--- src/rtl/demux_rr_dispatcher.sv ---
// demux_rr_dispatcher: takes one valid/ready stream and hands each word to
// one of four lanes in round-robin order. Masked lanes are skipped. A word
// whose lane stalls for TIMEOUT cycles is moved to the next enabled lane.
module demux_rr_dispatcher #(
  parameter int N       = 8,
  parameter int TIMEOUT = 16,
  parameter int TO_W    = 5
) (
  input  logic         clk,
  input  logic         rst_n,
  input  logic [N-1:0] in_data,
  input  logic         in_valid,
  output logic         in_ready,
  input  logic [3:0]   en_mask,
  input  logic [3:0]   out_ready,
  output logic [3:0]   out_valid,
  output logic [1:0]   sel,
  output logic [N-1:0] out_a,
  output logic [N-1:0] out_b,
  output logic [N-1:0] out_c,
  output logic [N-1:0] out_d,
  output logic         timeout_pulse
);

  typedef enum logic {IDLE, SEND} state_t;

  localparam logic [TO_W-1:0] TO_LAST = TO_W'((TIMEOUT > 0) ? TIMEOUT - 1 : 0);

  state_t          state, state_n;
  logic [N-1:0]    hold, hold_n;
  logic [1:0]      sel_n, last_lane, last_n;
  logic [TO_W-1:0] cnt, cnt_n;
  logic            pulse, pulse_n;
  logic            any_en, xfer, accept, timed_out;

  // First enabled lane after base, searching base+1 onward. With wrap set
  // the search may come back to base itself; otherwise base is excluded and
  // is returned unchanged when no other lane qualifies.
  function automatic logic [1:0] next_lane(input logic [1:0] base,
                                           input logic [3:0] mask,
                                           input logic       wrap);
    logic [1:0] res;
    logic [1:0] idx;
    logic       found;
    res   = base;
    found = 1'b0;
    for (int i = 1; i <= 4; i++) begin
      idx = base + 2'(i);
      if (!found && mask[idx] && (i < 4 || wrap)) begin
        res   = idx;
        found = 1'b1;
      end
    end
    return res;
  endfunction

  assign any_en    = |en_mask;
  assign xfer      = (state == SEND) && out_ready[sel];
  // Held low during reset; otherwise a slot is free when idle or when the
  // held word leaves this cycle, giving one word per cycle.
  assign in_ready  = rst_n && any_en && ((state == IDLE) || xfer);
  assign accept    = in_valid && in_ready;
  assign timed_out = (TIMEOUT > 0) && (state == SEND) && !xfer && (cnt == TO_LAST);

  // Next-state logic: accept, transfer, timeout re-target and stall counting.
  always_comb begin
    state_n = state;
    hold_n  = hold;
    sel_n   = sel;
    last_n  = last_lane;
    cnt_n   = cnt;
    pulse_n = 1'b0;
    if (xfer) last_n = sel;
    if (accept) begin
      hold_n  = in_data;
      sel_n   = next_lane((state == SEND) ? sel : last_lane, en_mask, 1'b1);
      state_n = SEND;
      cnt_n   = '0;
    end else if (xfer) begin
      state_n = IDLE;
      cnt_n   = '0;
    end else if (state == SEND) begin
      if (timed_out) begin
        sel_n   = next_lane(sel, en_mask, 1'b0);
        cnt_n   = '0;
        pulse_n = 1'b1;
      end else if (TIMEOUT > 0) begin
        cnt_n = cnt + TO_W'(1);
      end
    end
  end

  // State register; reset discards any held word.
  always_ff @(posedge clk or negedge rst_n) begin
    if (!rst_n) begin
      state     <= IDLE;
      hold      <= '0;
      sel       <= 2'd0;
      last_lane <= 2'd3;
      cnt       <= '0;
      pulse     <= 1'b0;
    end else begin
      state     <= state_n;
      hold      <= hold_n;
      sel       <= sel_n;
      last_lane <= last_n;
      cnt       <= cnt_n;
      pulse     <= pulse_n;
    end
  end

  // Outputs decode registered state only; unselected lanes drive zero.
  always_comb begin
    out_valid = 4'b0000;
    out_a     = '0;
    out_b     = '0;
    out_c     = '0;
    out_d     = '0;
    if (state == SEND) begin
      out_valid = 4'b0001 << sel;
      case (sel)
        2'd0:    out_a = hold;
        2'd1:    out_b = hold;
        2'd2:    out_c = hold;
        default: out_d = hold;
      endcase
    end
  end

  assign timeout_pulse = pulse;

endmodule

--- config.mk ---
export PLATFORM = asap7
export DESIGN_NAME = demux_rr_dispatcher
export DESIGN_NICKNAME = d
export VERILOG_FILES = /design/src/rtl/demux_rr_dispatcher.sv
export SDC_FILE = /design/constraint.sdc
export NUM_CORES = 1
export LEC_CHECK = 0
export ABC_CLOCK_PERIOD_IN_PS = 335
export BUFFER_PORTS_ARGS = -buffer_cell BUFx2_ASAP7_75t_R
export CAP_MARGIN = 0
export CORE_MARGIN = 1
export CORE_UTILIZATION = 34
export CORNER = BC
export CTS_CLUSTER_DIAMETER = 40
export DETAILED_ROUTE_END_ITERATION = 8
export GPL_ROUTABILITY_DRIVEN = 1
export GPL_TIMING_DRIVEN = 0
export PLACE_DENSITY = 0.67
export SLEW_MARGIN = 20
export SYNTH_ARGS = -nofsm -noshare
export SYNTH_HDL_FRONTEND = slang
export SYNTH_SLANG_ARGS = --single-unit
--- constraint.sdc ---
# times in ps, capacitances in fF
create_clock -name clk -period 335 [get_ports clk]
set_input_delay 0 -clock clk [delete_from_list [all_inputs] [get_ports clk]]
set_output_delay 0 -clock clk [all_outputs]
set_load 1 [all_outputs]
After elaboration in Yosys (flattened, before gate mapping)
Index checks and enable logic that the tools add are counted.
Storage, ports and cells
  memories kept: 0
  latch bits: 0
  input port bits: 19
  memory bits (read-only): 0
  bits in writable memories: 0
  register bits after elaboration: 19
  logic and storage cells: 117
  output and inout bits: 40
Operators by class
  shift-type cells: 1
  add/subtract/negate cells: 7
  reduce and logical (&&, ||, !) cells: 27
  order comparisons: 8
  equality and inequality tests: 4
  divide/modulo/power cells: 0
  multiply operators: 0
  bitwise operators: 1
  mux-type cells: 63
Operator list (count)
  two-way mux 8 bit: 8
  two-way mux 1 bit: 30
  < comparator 2 x 3 -> 1 bit, second input constant: 8
  two-way mux 2 bit: 12
  two-way mux 5 bit: 4
  binary-select mux 1 bit (select 2 bit): 8
  logical AND 1 bit: 11
  adder 2 bit, second input constant: 4
  zero test 1 bit: 6
  nonzero test 2 bit: 3
  adder 5 x 1 -> 5 bit, second input constant: 1
  equality test 5 x 4 -> 1 bit, second input constant: 1
  adder 2 x 1 -> 2 bit, second input constant: 2
  two-way mux 4 bit: 1
  AND reduction 4 bit: 1
  nonzero test 4 bit: 1
  OR reduction 4 bit: 1
  left shift 1 x 2 -> 4 bit, first input constant: 1
  nonzero test 3 bit: 1
  OR reduction 3 bit: 1
  equality test 2 x 1 -> 1 bit, second input constant: 1
  equality test 2 bit, second input constant: 1
  zero test 2 bit: 1
  != test 2 x 1 -> 1 bit, second input constant: 1
  other kinds (2): 2

Logic depth before layout (Yosys ltp)
Gate-level depths: netlist (run 1).
  depth in word-level cells: 24
  gate-level depth with buffers: 9
  mapped depth without buffers: 6

Least setup slack after synthesis (run 1)
No wires, ideal clock.
  kind: reg-to-reg
  start: register sel[1]
  end: register hold[0]
  cell stages (with the launch flop): 10
  library setup time: 14.6 ps
  data required time: 320.4 ps
  period minus slack after synthesis: 197.5 ps
  buffers on the path: 3
  slack: 137.5 ps
  data arrival time: 182.8 ps
  cell sequence: DFFASRHQNx1 > INVx2 > BUFx6f > NAND2x1 > AO32x1 > BUFx6f > OR2x6 > BUFx12f > NAND2x1 > OA21x2
Between the ends
  longest elaborated chain between the ends: 6
RTL lines
  start, declared: line 17  | output logic [1:0] sel,
  start signal, assigned: line 105  | sel <= sel_n;
  binary-select mux 1 bit (select 2 bit): line 58  | assign xfer = (state == SEND) && out_ready[sel];
  two-way mux 1 bit (not written as such): line 58
  logical AND 1 bit: line 58
  logical OR 1 bit: line 61  | assign in_ready = rst_n && any_en && ((state == IDLE) || xfer);
  logical AND 1 bit: line 61
  logical AND 1 bit: line 62  | assign accept = in_valid && in_ready;
  end signal, assigned: line 104  | hold <= hold_n;
  end, declared: line 30  | logic [N-1:0] hold, hold_n;
No other way between the ends. The select of a mux whose other input is x is not followed.
A chain may end at the register's enable or synchronous reset.

Final worst setup path (run 1)
  start: register sel[1]
  end: output port in_ready
Between the ends
  longest elaborated chain between the ends: 5
RTL lines
  binary-select mux 1 bit (select 2 bit): line 58
  two-way mux 1 bit (not written as such): line 58
  logical AND 1 bit: line 58
  logical OR 1 bit: line 61
  logical AND 1 bit: line 61
  end, declared: line 13  | output logic in_ready,
No other way between the ends. The select of a mux whose other input is x is not followed.

==> results.yml, run 1 <==
power_and_ir_drop:
  power_density_nw_per_um2: 20100
  seqPwrFrac: 0.236
  leakagePower_nw: 17.2
  p_sw_frac: 0.419
  ir_worst_vdd_mv: 3.62
  clockPowerShare: 0.097
  p_int_mw: 0.365
  combinationalPowerShare: 0.667
  p_sw_mw: 0.263
critical_path:
  start_kind: "flop"
  critPathTopFamily: "buffers and inverters"
  path_class: "flop to primary output"
  worst_path_max_delay_cell: "DFFASRHQNx1"
  critPathMaxStageDelay_ps: 55
  crit_path_frequent_cell: "BUFx6f"
  worstPathArrival_ps: 226
  path_buf_inv: 5
  path_max_fanout: 10
  path_cells: "INVx2 > BUFx6f > NAND2x1 > AO32x1 > BUFx6f > INVx1 > AND3x1 > BUFx2"
  cp.required_ps: 335
  cp-end-kind: "primary output"
timing:
  fmax_mhz: 4430
  rsz0062_at_grt: "no"
  tns_ps: 0
  drv_slew: 0
  worst_pin_slew_ps: 76.7
  final-setup-viol-count: 0
  hold_viol: 0
  fin_crit_sh: 0.674
  relSlewSlack: 0.760
  post-route-min-period_ps: 226
  finClkSkew_ps: 2.76
route:
  routedWlPerCell_um: 1.47
  wl_m2_um: 210
  drc: 0
  viasPerCell: 5.59
  drtIter0Drc: 18
  routed_wl_um: 504
  ant_nets: 0
  via_count: 1919
  dr.pass1.iters: 3
  wl_m3_um: 210
  route.m4.wl_um: 69
  top_layer: "M5"
placement:
  dp_hpwl_um: 382
  place_congestion: 0.518
  port-buffer-count: 55
  dpl_cell_area_um2: 29.1
synthesis:
  synth_cells: 186
  synth_comb_area_leader: "simple AND/OR/NAND/NOR gates"
  synth_ff_type: "DFFASRHQNx1"
  syn_avg_cell_area_um2: 0.122
  synth_async_sr_flop_share: 1.00
  synth-compound-area-share: 0.178
  syn_area_um2: 22.6
  synthXorXnorAreaFrac: 0.00709
  synth_top_area_cell: "DFFASRHQNx1"
  synth_fa_ha_area_frac: 0
  ys_seq_area_frac: 0.318
  synth_seq_cells: 19
  yosys.area_share.simple: 0.368
  synth_top_cell_area_share: 0.318
  post-synth-top-count-cell: "NOR2x1"
  synth_cell_types: 31
  ys_warn_count: 1
  ys_top_cells_by_area: "DFFASRHQNx1 32%, NOR2x1 14%, OA21x2 7.2%"
  synthTopCellsByCount: "36 x NOR2x1, 19 x DFFASRHQNx1, 17 x INVx1"
clocking:
  numCtsBuffers: 3
  cts_resized: 0
  cts_tree: "built"
  cts_setup_buffers: 0
  clkTransAtPathRegs_ps: 26
  h-tree-depth: 1
  clock_latency_ps: 34
  clockBufferDepth: 2
  cts_sinks: 19
  cts_root_buffer: "BUFx2"
layout:
  drive_gt1_frac: 0.481
  fillCellCount: 391
  diodes: 0
  finalInstanceArea_um2: 31.2
  fin_nets: 305
  area_growth_pct: 37.8
global_route:
  grt_overflow: 0
  grt_pass1_vias: 1763
  grt_pass1_wl_um: 802
  grt_max_degree: 20
  grt_usage: 0.0609
floorplan:
  die_w_um: 10.2
  die_h_um: 10.2
  core_um2: 63.4
  fp.dieArea_um2: 103
  start_util: 0.357
  rows: 29
  ios: 59
hold_path:
  hold_path.class: "input port to flop"
job:
  cap_violations: 0
outcome:
  status: "complete, no violations"
## worst min-delay path: stages
cell and delay [ps]:
BUFx2 11, BUFx2 12, BUFx2 12, OA21x2 16
## layout make-up
type / instances / area [um^2] / area share
Tie cell: 19 / 0.831 / 0.0267
Tap cell: 58 / 1.69 / 0.0543
Inverter: 18 / 0.802 / 0.0257
Multi-Input combinational cell: 127 / 12.5 / 0.401
Clock buffer: 4 / 0.452 / 0.0145
Timing Repair Buffer: 77 / 5.61 / 0.180
Sequential cell: 19 / 7.20 / 0.231
Buffer: 21 / 2.07 / 0.0664
## sequential cells by signal, indices dropped and copies added, names as in the netlist
register,cells
cnt,5
timeout_pulse,1
hold,8
state,1
last_lane,2
sel,2
## kinds of logic (layout without fill, tap and decap cells)
group / count (synthesis) / count (layout)
AOI/OAI and AO/OA: 37 / 37
other: 1 / 19
xor gates and xnor gates: 1 / 1
and+or+nand+nor: 89 / 89
buffers and inverters: 39 / 120
DFF: 19 / 19
## power groups by stage
stage	combinational (mW)	sequential (mW)	clock (mW)
final	0.419	0.148	0.0606
after floorplan	0.335	0.149	0
after detailed placement	0.415	0.150	0
after global routing	0.438	0.150	0.0635
after CTS	0.420	0.148	0.0609
after global placement	0.413	0.151	0
## worst paths after layout
kind / slack (ps) / from / end / cells past startpoint
min: 2 / in_data[6] / hold[6] / 4
max in group asynchronous: 284 / rst_n / last_lane[1] / 4
min reg2reg: 45 / cnt[4] / timeout_pulse / 1
min in group asynchronous: 9 / rst_n / hold[0] / 4
max reg2reg: 125 / sel[1] / hold[4] / 9
max: 109 / sel[1] / in_ready / 8
## layer usage
layer / vias up / global-route usage
M1: 779 / -
M2: 1006 / 0.145
M3: 118 / 0.110
M4: 16 / 0.0258
M5: 0 / 0.0181
M6: 0 / 0
M7: - / 0
## placed cells by master (no fill, tap or decap), types with 2 or more instances in the layout
master / count
BUFx2: 94
NOR2x1: 36
DFFASRHQNx1: 19
TIEHIx1: 19
INVx1: 17
NAND2x1: 16
OA21x2: 16
AND2x2: 9
OR3x1: 7
AO21x1: 7
AND3x1: 5
OR4x1: 5
BUFx6f: 4
OAI21x1: 4
AOI21x1: 3
AO32x1: 3
OR2x6: 2
OR5x1: 2
OA211x2: 2
AND4x1: 2
OR2x2: 2
## metrics by stage
stage	hold WS [ps]	setup slack (ps)	power (mW)	std cells	utilization
2_1_floorplan	-25.8	138	0.484	204	-
3_3_place_gp	11.1	129	0.563	317	0.459
3_5_place_dp	11.2	129	0.565	317	0.459
4_1_cts	0.0129	109	0.629	340	0.488
5_1_grt	0.375	102	0.651	343	0.491
6_report	1.54	109	0.628	343	0.491
## timing repair
action                                  4_1_cts  5_1_grt
hold endpoints to repair                     27        3
hold buffers                                 19        3
endpoints found under the setup margin        0        0
Power figures use the tool's default switching activity.
==> inputs of run 2 (changes only) <==
--- a/config.mk
+++ b/config.mk
@@ -5,7 +5,7 @@
 export SDC_FILE = /design/constraint.sdc
 export NUM_CORES = 1
 export LEC_CHECK = 0
-export ABC_CLOCK_PERIOD_IN_PS = 335
+export ABC_CLOCK_PERIOD_IN_PS = 180
 export BUFFER_PORTS_ARGS = -buffer_cell BUFx2_ASAP7_75t_R
 export CAP_MARGIN = 0
 export CORE_MARGIN = 1
@@ -15,7 +15,7 @@
 export DETAILED_ROUTE_END_ITERATION = 8
 export GPL_ROUTABILITY_DRIVEN = 1
 export GPL_TIMING_DRIVEN = 0
-export PLACE_DENSITY = 0.67
+export PLACE_DENSITY = 0.7
 export SLEW_MARGIN = 20
 export SYNTH_ARGS = -nofsm -noshare
 export SYNTH_HDL_FRONTEND = slang
==> constraint.sdc (replaced) <==
# times in ps, capacitances in fF
create_clock -name clk -period 180 [get_ports clk]
set_input_delay 0 -clock clk [delete_from_list [all_inputs] [get_ports clk]]
set_output_delay 0 -clock clk [all_outputs]
set_load 1 [all_outputs]
==> results.yml, run 2 (synthesis gave the netlist of run 1 again) <==
outcome:
  status: "complete, but fails checks"
  failed_checks: "negative setup slack"
route:
  wl_m2_um: 216
  routed_wl_um: 551
  route.m4.wl_um: 79
  drc: 0
  dr.pass1.iters: 2
  viasPerCell: 5.67
  via_count: 2037
  ant_nets: 0
  drtIter0Drc: 43
  wl_m3_um: 244
  routedWlPerCell_um: 1.53
timing:
  hold_viol: 0
  post-route-min-period_ps: 203
  fmax_mhz: 4930
  relSlewSlack: 0.757
  finalWorstSetupSlack_ps: -22.9
  rsz0062_at_grt: "yes"
  final-setup-viol-count: 49
  fin_crit_sh: 1.13
  drv_slew: 0
  worst_pin_slew_ps: 77.9
  finClkSkew_ps: 2.85
placement:
  place_congestion: 0.503
  dpl_cell_area_um2: 29.2
  pre_cts_ws_ps: -23.2
  dp_hpwl_um: 381
  placedCellCount: 317
  port-buffer-count: 55
hold_path:
  hold_path.class: "input port to flop"
clocking:
  cts_tree: "built"
  h-tree-depth: 1
  cts_root_buffer: "BUFx2"
  numCtsBuffers: 3
  clock_latency_ps: 35
  clockBufferDepth: 2
  clkTransAtPathRegs_ps: 27
  cts_sinks: 19
layout:
  largest_reg_flops: 8
  max_flop_register: "hold"
  layout.cells.non_filler: 359
  top_regs: "hold (8), cnt (5)"
  final_common_cell: "BUFx2"
  fin_util: 0.535
  fillCellCount: 358
  area_growth_pct: 50.0
  drive_gt1_frac: 0.548
  fin_nets: 321
  finalInstanceArea_um2: 33.9
  diodes: 0
  most-common-layout-cells: "84 x BUFx2, 31 x NOR2x1, 21 x BUFx3"
critical_path:
  cp-end-kind: "flop"
  path_max_fanout: 6
  cp.required_ps: 203
  worstPathArrival_ps: 226
  reg2reg_setup_slack_ps: -23
  path_class: "flop to flop"
  start_kind: "flop"
job:
  cap_violations: 0
global_route:
  grt_overflow: 0
  grt_max_degree: 20
  grt_pass1_wl_um: 859
  grt_pass1_vias: 1880
  grt_usage: 0.0644
power_and_ir_drop:
  leakagePower_nw: 20.6
  ir_worst_vdd_mv: 7.50
  power_density_nw_per_um2: 39000
floorplan:
  fp.dieArea_um2: 103
  core_um2: 63.4
  rows: 29
  ios: 59
  start_util: 0.357
  die_h_um: 10.2
  die_w_um: 10.2
## run 2: cell count changes in the layout (fill, tap and decap cells not counted), moves of 2 or more
cell / change
BUFx3: +20
INVx1: -3
BUFx12f: +2
NOR2x2: +5
INVx2: +2
BUFx6f: +5
BUFx2: -10
NOR2x1: -5
NAND2x2: +4
NAND2x1: -4
## run 2: per-layer routing
layer,global-route usage,vias to the layer above,share of wire
M7,0,-,0
M6,0,0,0
M5,0.0118,0,0.020
M4,0.0266,14,0.14
M3,0.121,129,0.44
M2,0.155,1083,0.39
M1,-,811,-
## run 2: stage by stage
stage,setup TNS [ps],power (mW),hold slack [ps]
after global placement,-240,1.05,10.5
after floorplan,-135,0.906,-25.8
after detailed placement,-249,1.06,10.9
after global routing,-1011,1.37,0.837
final,-701,1.32,1.88
after CTS,-698,1.30,0.0893
## run 2: worst paths after layout
path	start	endpoint	cells after the start
min in group asynchronous	rst_n	hold[3]	4
min reg2reg	cnt[4]	timeout_pulse	1
max	sel[1]	hold[7]	9
max reg2reg	sel[1]	hold[7]	9
min	in_data[4]	hold[4]	4
max in group asynchronous	rst_n	last_lane[1]	4
## run 2: repair_timing
item                                    in CTS  in global routing
resized for setup                           35                  6
endpoints found under the setup margin      51                 50
setup buffers                                5                  3
pin swaps                                    1                  3
hold endpoints to repair                    27                  5
gates cloned                                 3                  1
hold buffers                                21                  5
## run 2: cell type report
class | count | area (um^2) | share of cell area
inverter | 18 | 0.889 | 0.0262
buffer | 21 | 2.49 | 0.0735
clock buffer | 4 | 0.452 | 0.0133
tie | 19 | 0.831 | 0.0245
sequential | 19 | 7.20 | 0.212
tap | 58 | 1.69 | 0.0498
multi-input combinational | 127 | 13.0 | 0.384
timing repair buffer | 93 | 7.35 | 0.216
## run 2: where the power goes
| group | switching [mW] | internal [mW] |
|---|---|---|
| logic | 0.448 | 0.488 |
| registers | 0.0406 | 0.235 |
| clock network | 0.0536 | 0.0602 |
## run 2: worst max-delay path, stage by stage, from the launching register on
cell,delay (ps)
DFFASRHQNx1,54
INVx2,13
BUFx6f,14
NAND2x2,6
AO32x1,22
BUFx6f,16
OR2x6,24
BUFx12f,17
NAND2x2,7
OA21x2,16
==> inputs of run 3 (changes only) <==
--- a/config.mk
+++ b/config.mk
@@ -9,13 +9,14 @@
 export BUFFER_PORTS_ARGS = -buffer_cell BUFx2_ASAP7_75t_R
 export CAP_MARGIN = 0
 export CORE_MARGIN = 1
-export CORE_UTILIZATION = 34
+export CORE_UTILIZATION = 45
 export CORNER = BC
 export CTS_CLUSTER_DIAMETER = 40
 export DETAILED_ROUTE_END_ITERATION = 8
 export GPL_ROUTABILITY_DRIVEN = 1
 export GPL_TIMING_DRIVEN = 0
-export PLACE_DENSITY = 0.7
+export HOLD_SLACK_MARGIN = 15.0
+export PLACE_DENSITY = 0.76
 export SLEW_MARGIN = 20
 export SYNTH_ARGS = -nofsm -noshare
 export SYNTH_HDL_FRONTEND = slang
==> results.yml, run 3 (synthesis gave the netlist of run 1 again) <==
critical_path:
  cp-end-kind: "flop"
  r2r_end: "hold[1]"
  r2r_start: "sel[1]"
  path_class: "flop to flop"
  cp.required_ps: 203
  worstPathArrival_ps: 224
  worst_r2r_path_depth: 9
  start_kind: "flop"
  path_max_fanout: 5
  reg2reg_setup_slack_ps: -21
route:
  routedWlPerCell_um: 1.64
  ant_nets: 0
  dr.pass1.iters: 2
  drtIter0Drc: 21
  routed_wl_um: 614
  via_count: 2197
  drc: 0
  viasPerCell: 5.87
floorplan:
  die_w_um: 9.09
  fp.dieArea_um2: 82.6
  ios: 59
  die_h_um: 9.09
  core_um2: 47.4
  rows: 25
  start_util: 0.478
power_and_ir_drop:
  power_density_nw_per_um2: 39100
  leakagePower_nw: 23.2
  ir_worst_vdd_mv: 7.78
layout:
  final_common_cell: "BUFx2"
  most-common-layout-cells: "83 x BUFx2, 43 x BUFx3, 25 x NOR2x1"
  fin_nets: 344
  drive_gt1_frac: 0.623
  diodes: 0
  finalInstanceArea_um2: 36.4
  layout.cells.non_filler: 374
  fin_util: 0.768
  largest_reg_flops: 8
  top_regs: "hold (8), cnt (5)"
  max_flop_register: "hold"
  area_growth_pct: 60.8
outcome:
  failed_checks: "negative setup slack"
  status: "complete, but fails checks"
placement:
  port-buffer-count: 55
  place_congestion: 0.502
  placedCellCount: 309
  dp_hpwl_um: 369
  dpl_cell_area_um2: 29.0
  pre_cts_ws_ps: -23.3
clocking:
  clockBufferDepth: 2
  cts_sinks: 19
  numCtsBuffers: 3
  cts_root_buffer: "BUFx2"
  clock_latency_ps: 35
  cts_tree: "built"
  clkTransAtPathRegs_ps: 27
  h-tree-depth: 1
timing:
  fin_crit_sh: 1.12
  drv_slew: 0
  relSlewSlack: 0.759
  worst_pin_slew_ps: 77.0
  final-setup-viol-count: 50
  finalWorstSetupSlack_ps: -21.3
  finClkSkew_ps: 3.48
  fmax_mhz: 4970
  rsz0062_at_grt: "yes"
  hold_ws_ps: 17.3
  post-route-min-period_ps: 201
  hold_viol: 0
global_route:
  grt_max_degree: 20
  grt_usage: 0.0892
  grt_pass1_vias: 2013
  grt_overflow: 0
  grt_pass1_wl_um: 919
hold_path:
  whs_path_depth: 6
  min_from: "out_ready[3]"
  hold_path.class: "input port to flop"
  holdPathEnd: "last_lane[0]"
job:
  cap_violations: 0
-- run 3: changes by cell type in the layout (fill, tap and decap cells not counted), moves of 2 or more --
cell	before	now
AND2x4	0	2
AO21x1	7	5
BUFx6f	9	11
NAND2x2	5	7
AND2x2	9	7
BUFx3	21	43
INVx1	14	11
AO21x2	0	2
NAND2x1	12	10
INVx2	3	5
NOR2x1	31	25
NOR2x2	5	11
-- run 3: layout make-up --
type / count / area (um^2)
Buffer: 21 / 2.39
Clock buffer: 3 / 0.219
Clock inverter: 1 / 0.0875
Fill cell: 228 / 11.0
Inverter: 18 / 0.948
Multi-Input combinational cell: 127 / 13.7
Sequential cell: 19 / 7.20
Tap cell: 50 / 1.46
Tie cell: 19 / 0.831
Timing Repair Buffer: 116 / 9.59
-- run 3: what timing repair did --
| action | in CTS | in global routing |
|---|---|---|
| hold buffers | 42 | 0 |
| cloned | 5 | 0 |
| hold endpoints to repair | 32 | 0 |
| setup buffers | 13 | 2 |
| gates resized for setup | 57 | 27 |
| pin swaps | 9 | 4 |
| endpoints found under the setup margin | 51 | 52 |
-- run 3: critical path, stage by stage (launching register included) --
cell	delay, ps
DFFASRHQNx1	52
INVx2	11
BUFx3	14
AOI21x1	8
AO32x1	25
BUFx6f	16
OR2x6	23
BUFx12f	16
NAND2x2	7
OA21x2	16
-- run 3: metal layers --
layer	global-route usage	wire, um	vias up
M7	0	0	-
M6	0	0	0
M5	0.0189	18	0
M4	0.0279	86	17
M3	0.186	293	167
M2	0.197	216	1156
M1	-	-	857
-- run 3: report_power, final --
group | leakage, nW | switching, mW | internal (mW)
Clock | 0.196 | 0.0567 | 0.0265
Sequential | 2.22 | 0.0369 | 0.235
Combinational | 20.7 | 0.500 | 0.567
-- run 3: worst max-delay path by stage --
stage | from | endpoint | cells after the start | slack [ps]
finish | sel[1] | hold[1] | 9 | -21
global route | sel[1] | hold[5] | 9 | -25
CTS | sel[1] | hold[1] | 9 | -19
detailed placement | state | hold[5] | 9 | -23
global placement | state | hold[5] | 9 | -22
floorplan | sel[1] | hold[0] | 9 | -14
-- run 3: through the flow --
| stage | TNS, ps | total power, mW |
|---|---|---|
| 3_3_place_gp | -237 | 1.05 |
| 5_1_grt | -802 | 1.47 |
| 3_5_place_dp | -252 | 1.06 |
| 6_report | -549 | 1.42 |
| 2_1_floorplan | -135 | 0.906 |
| 4_1_cts | -464 | 1.36 |
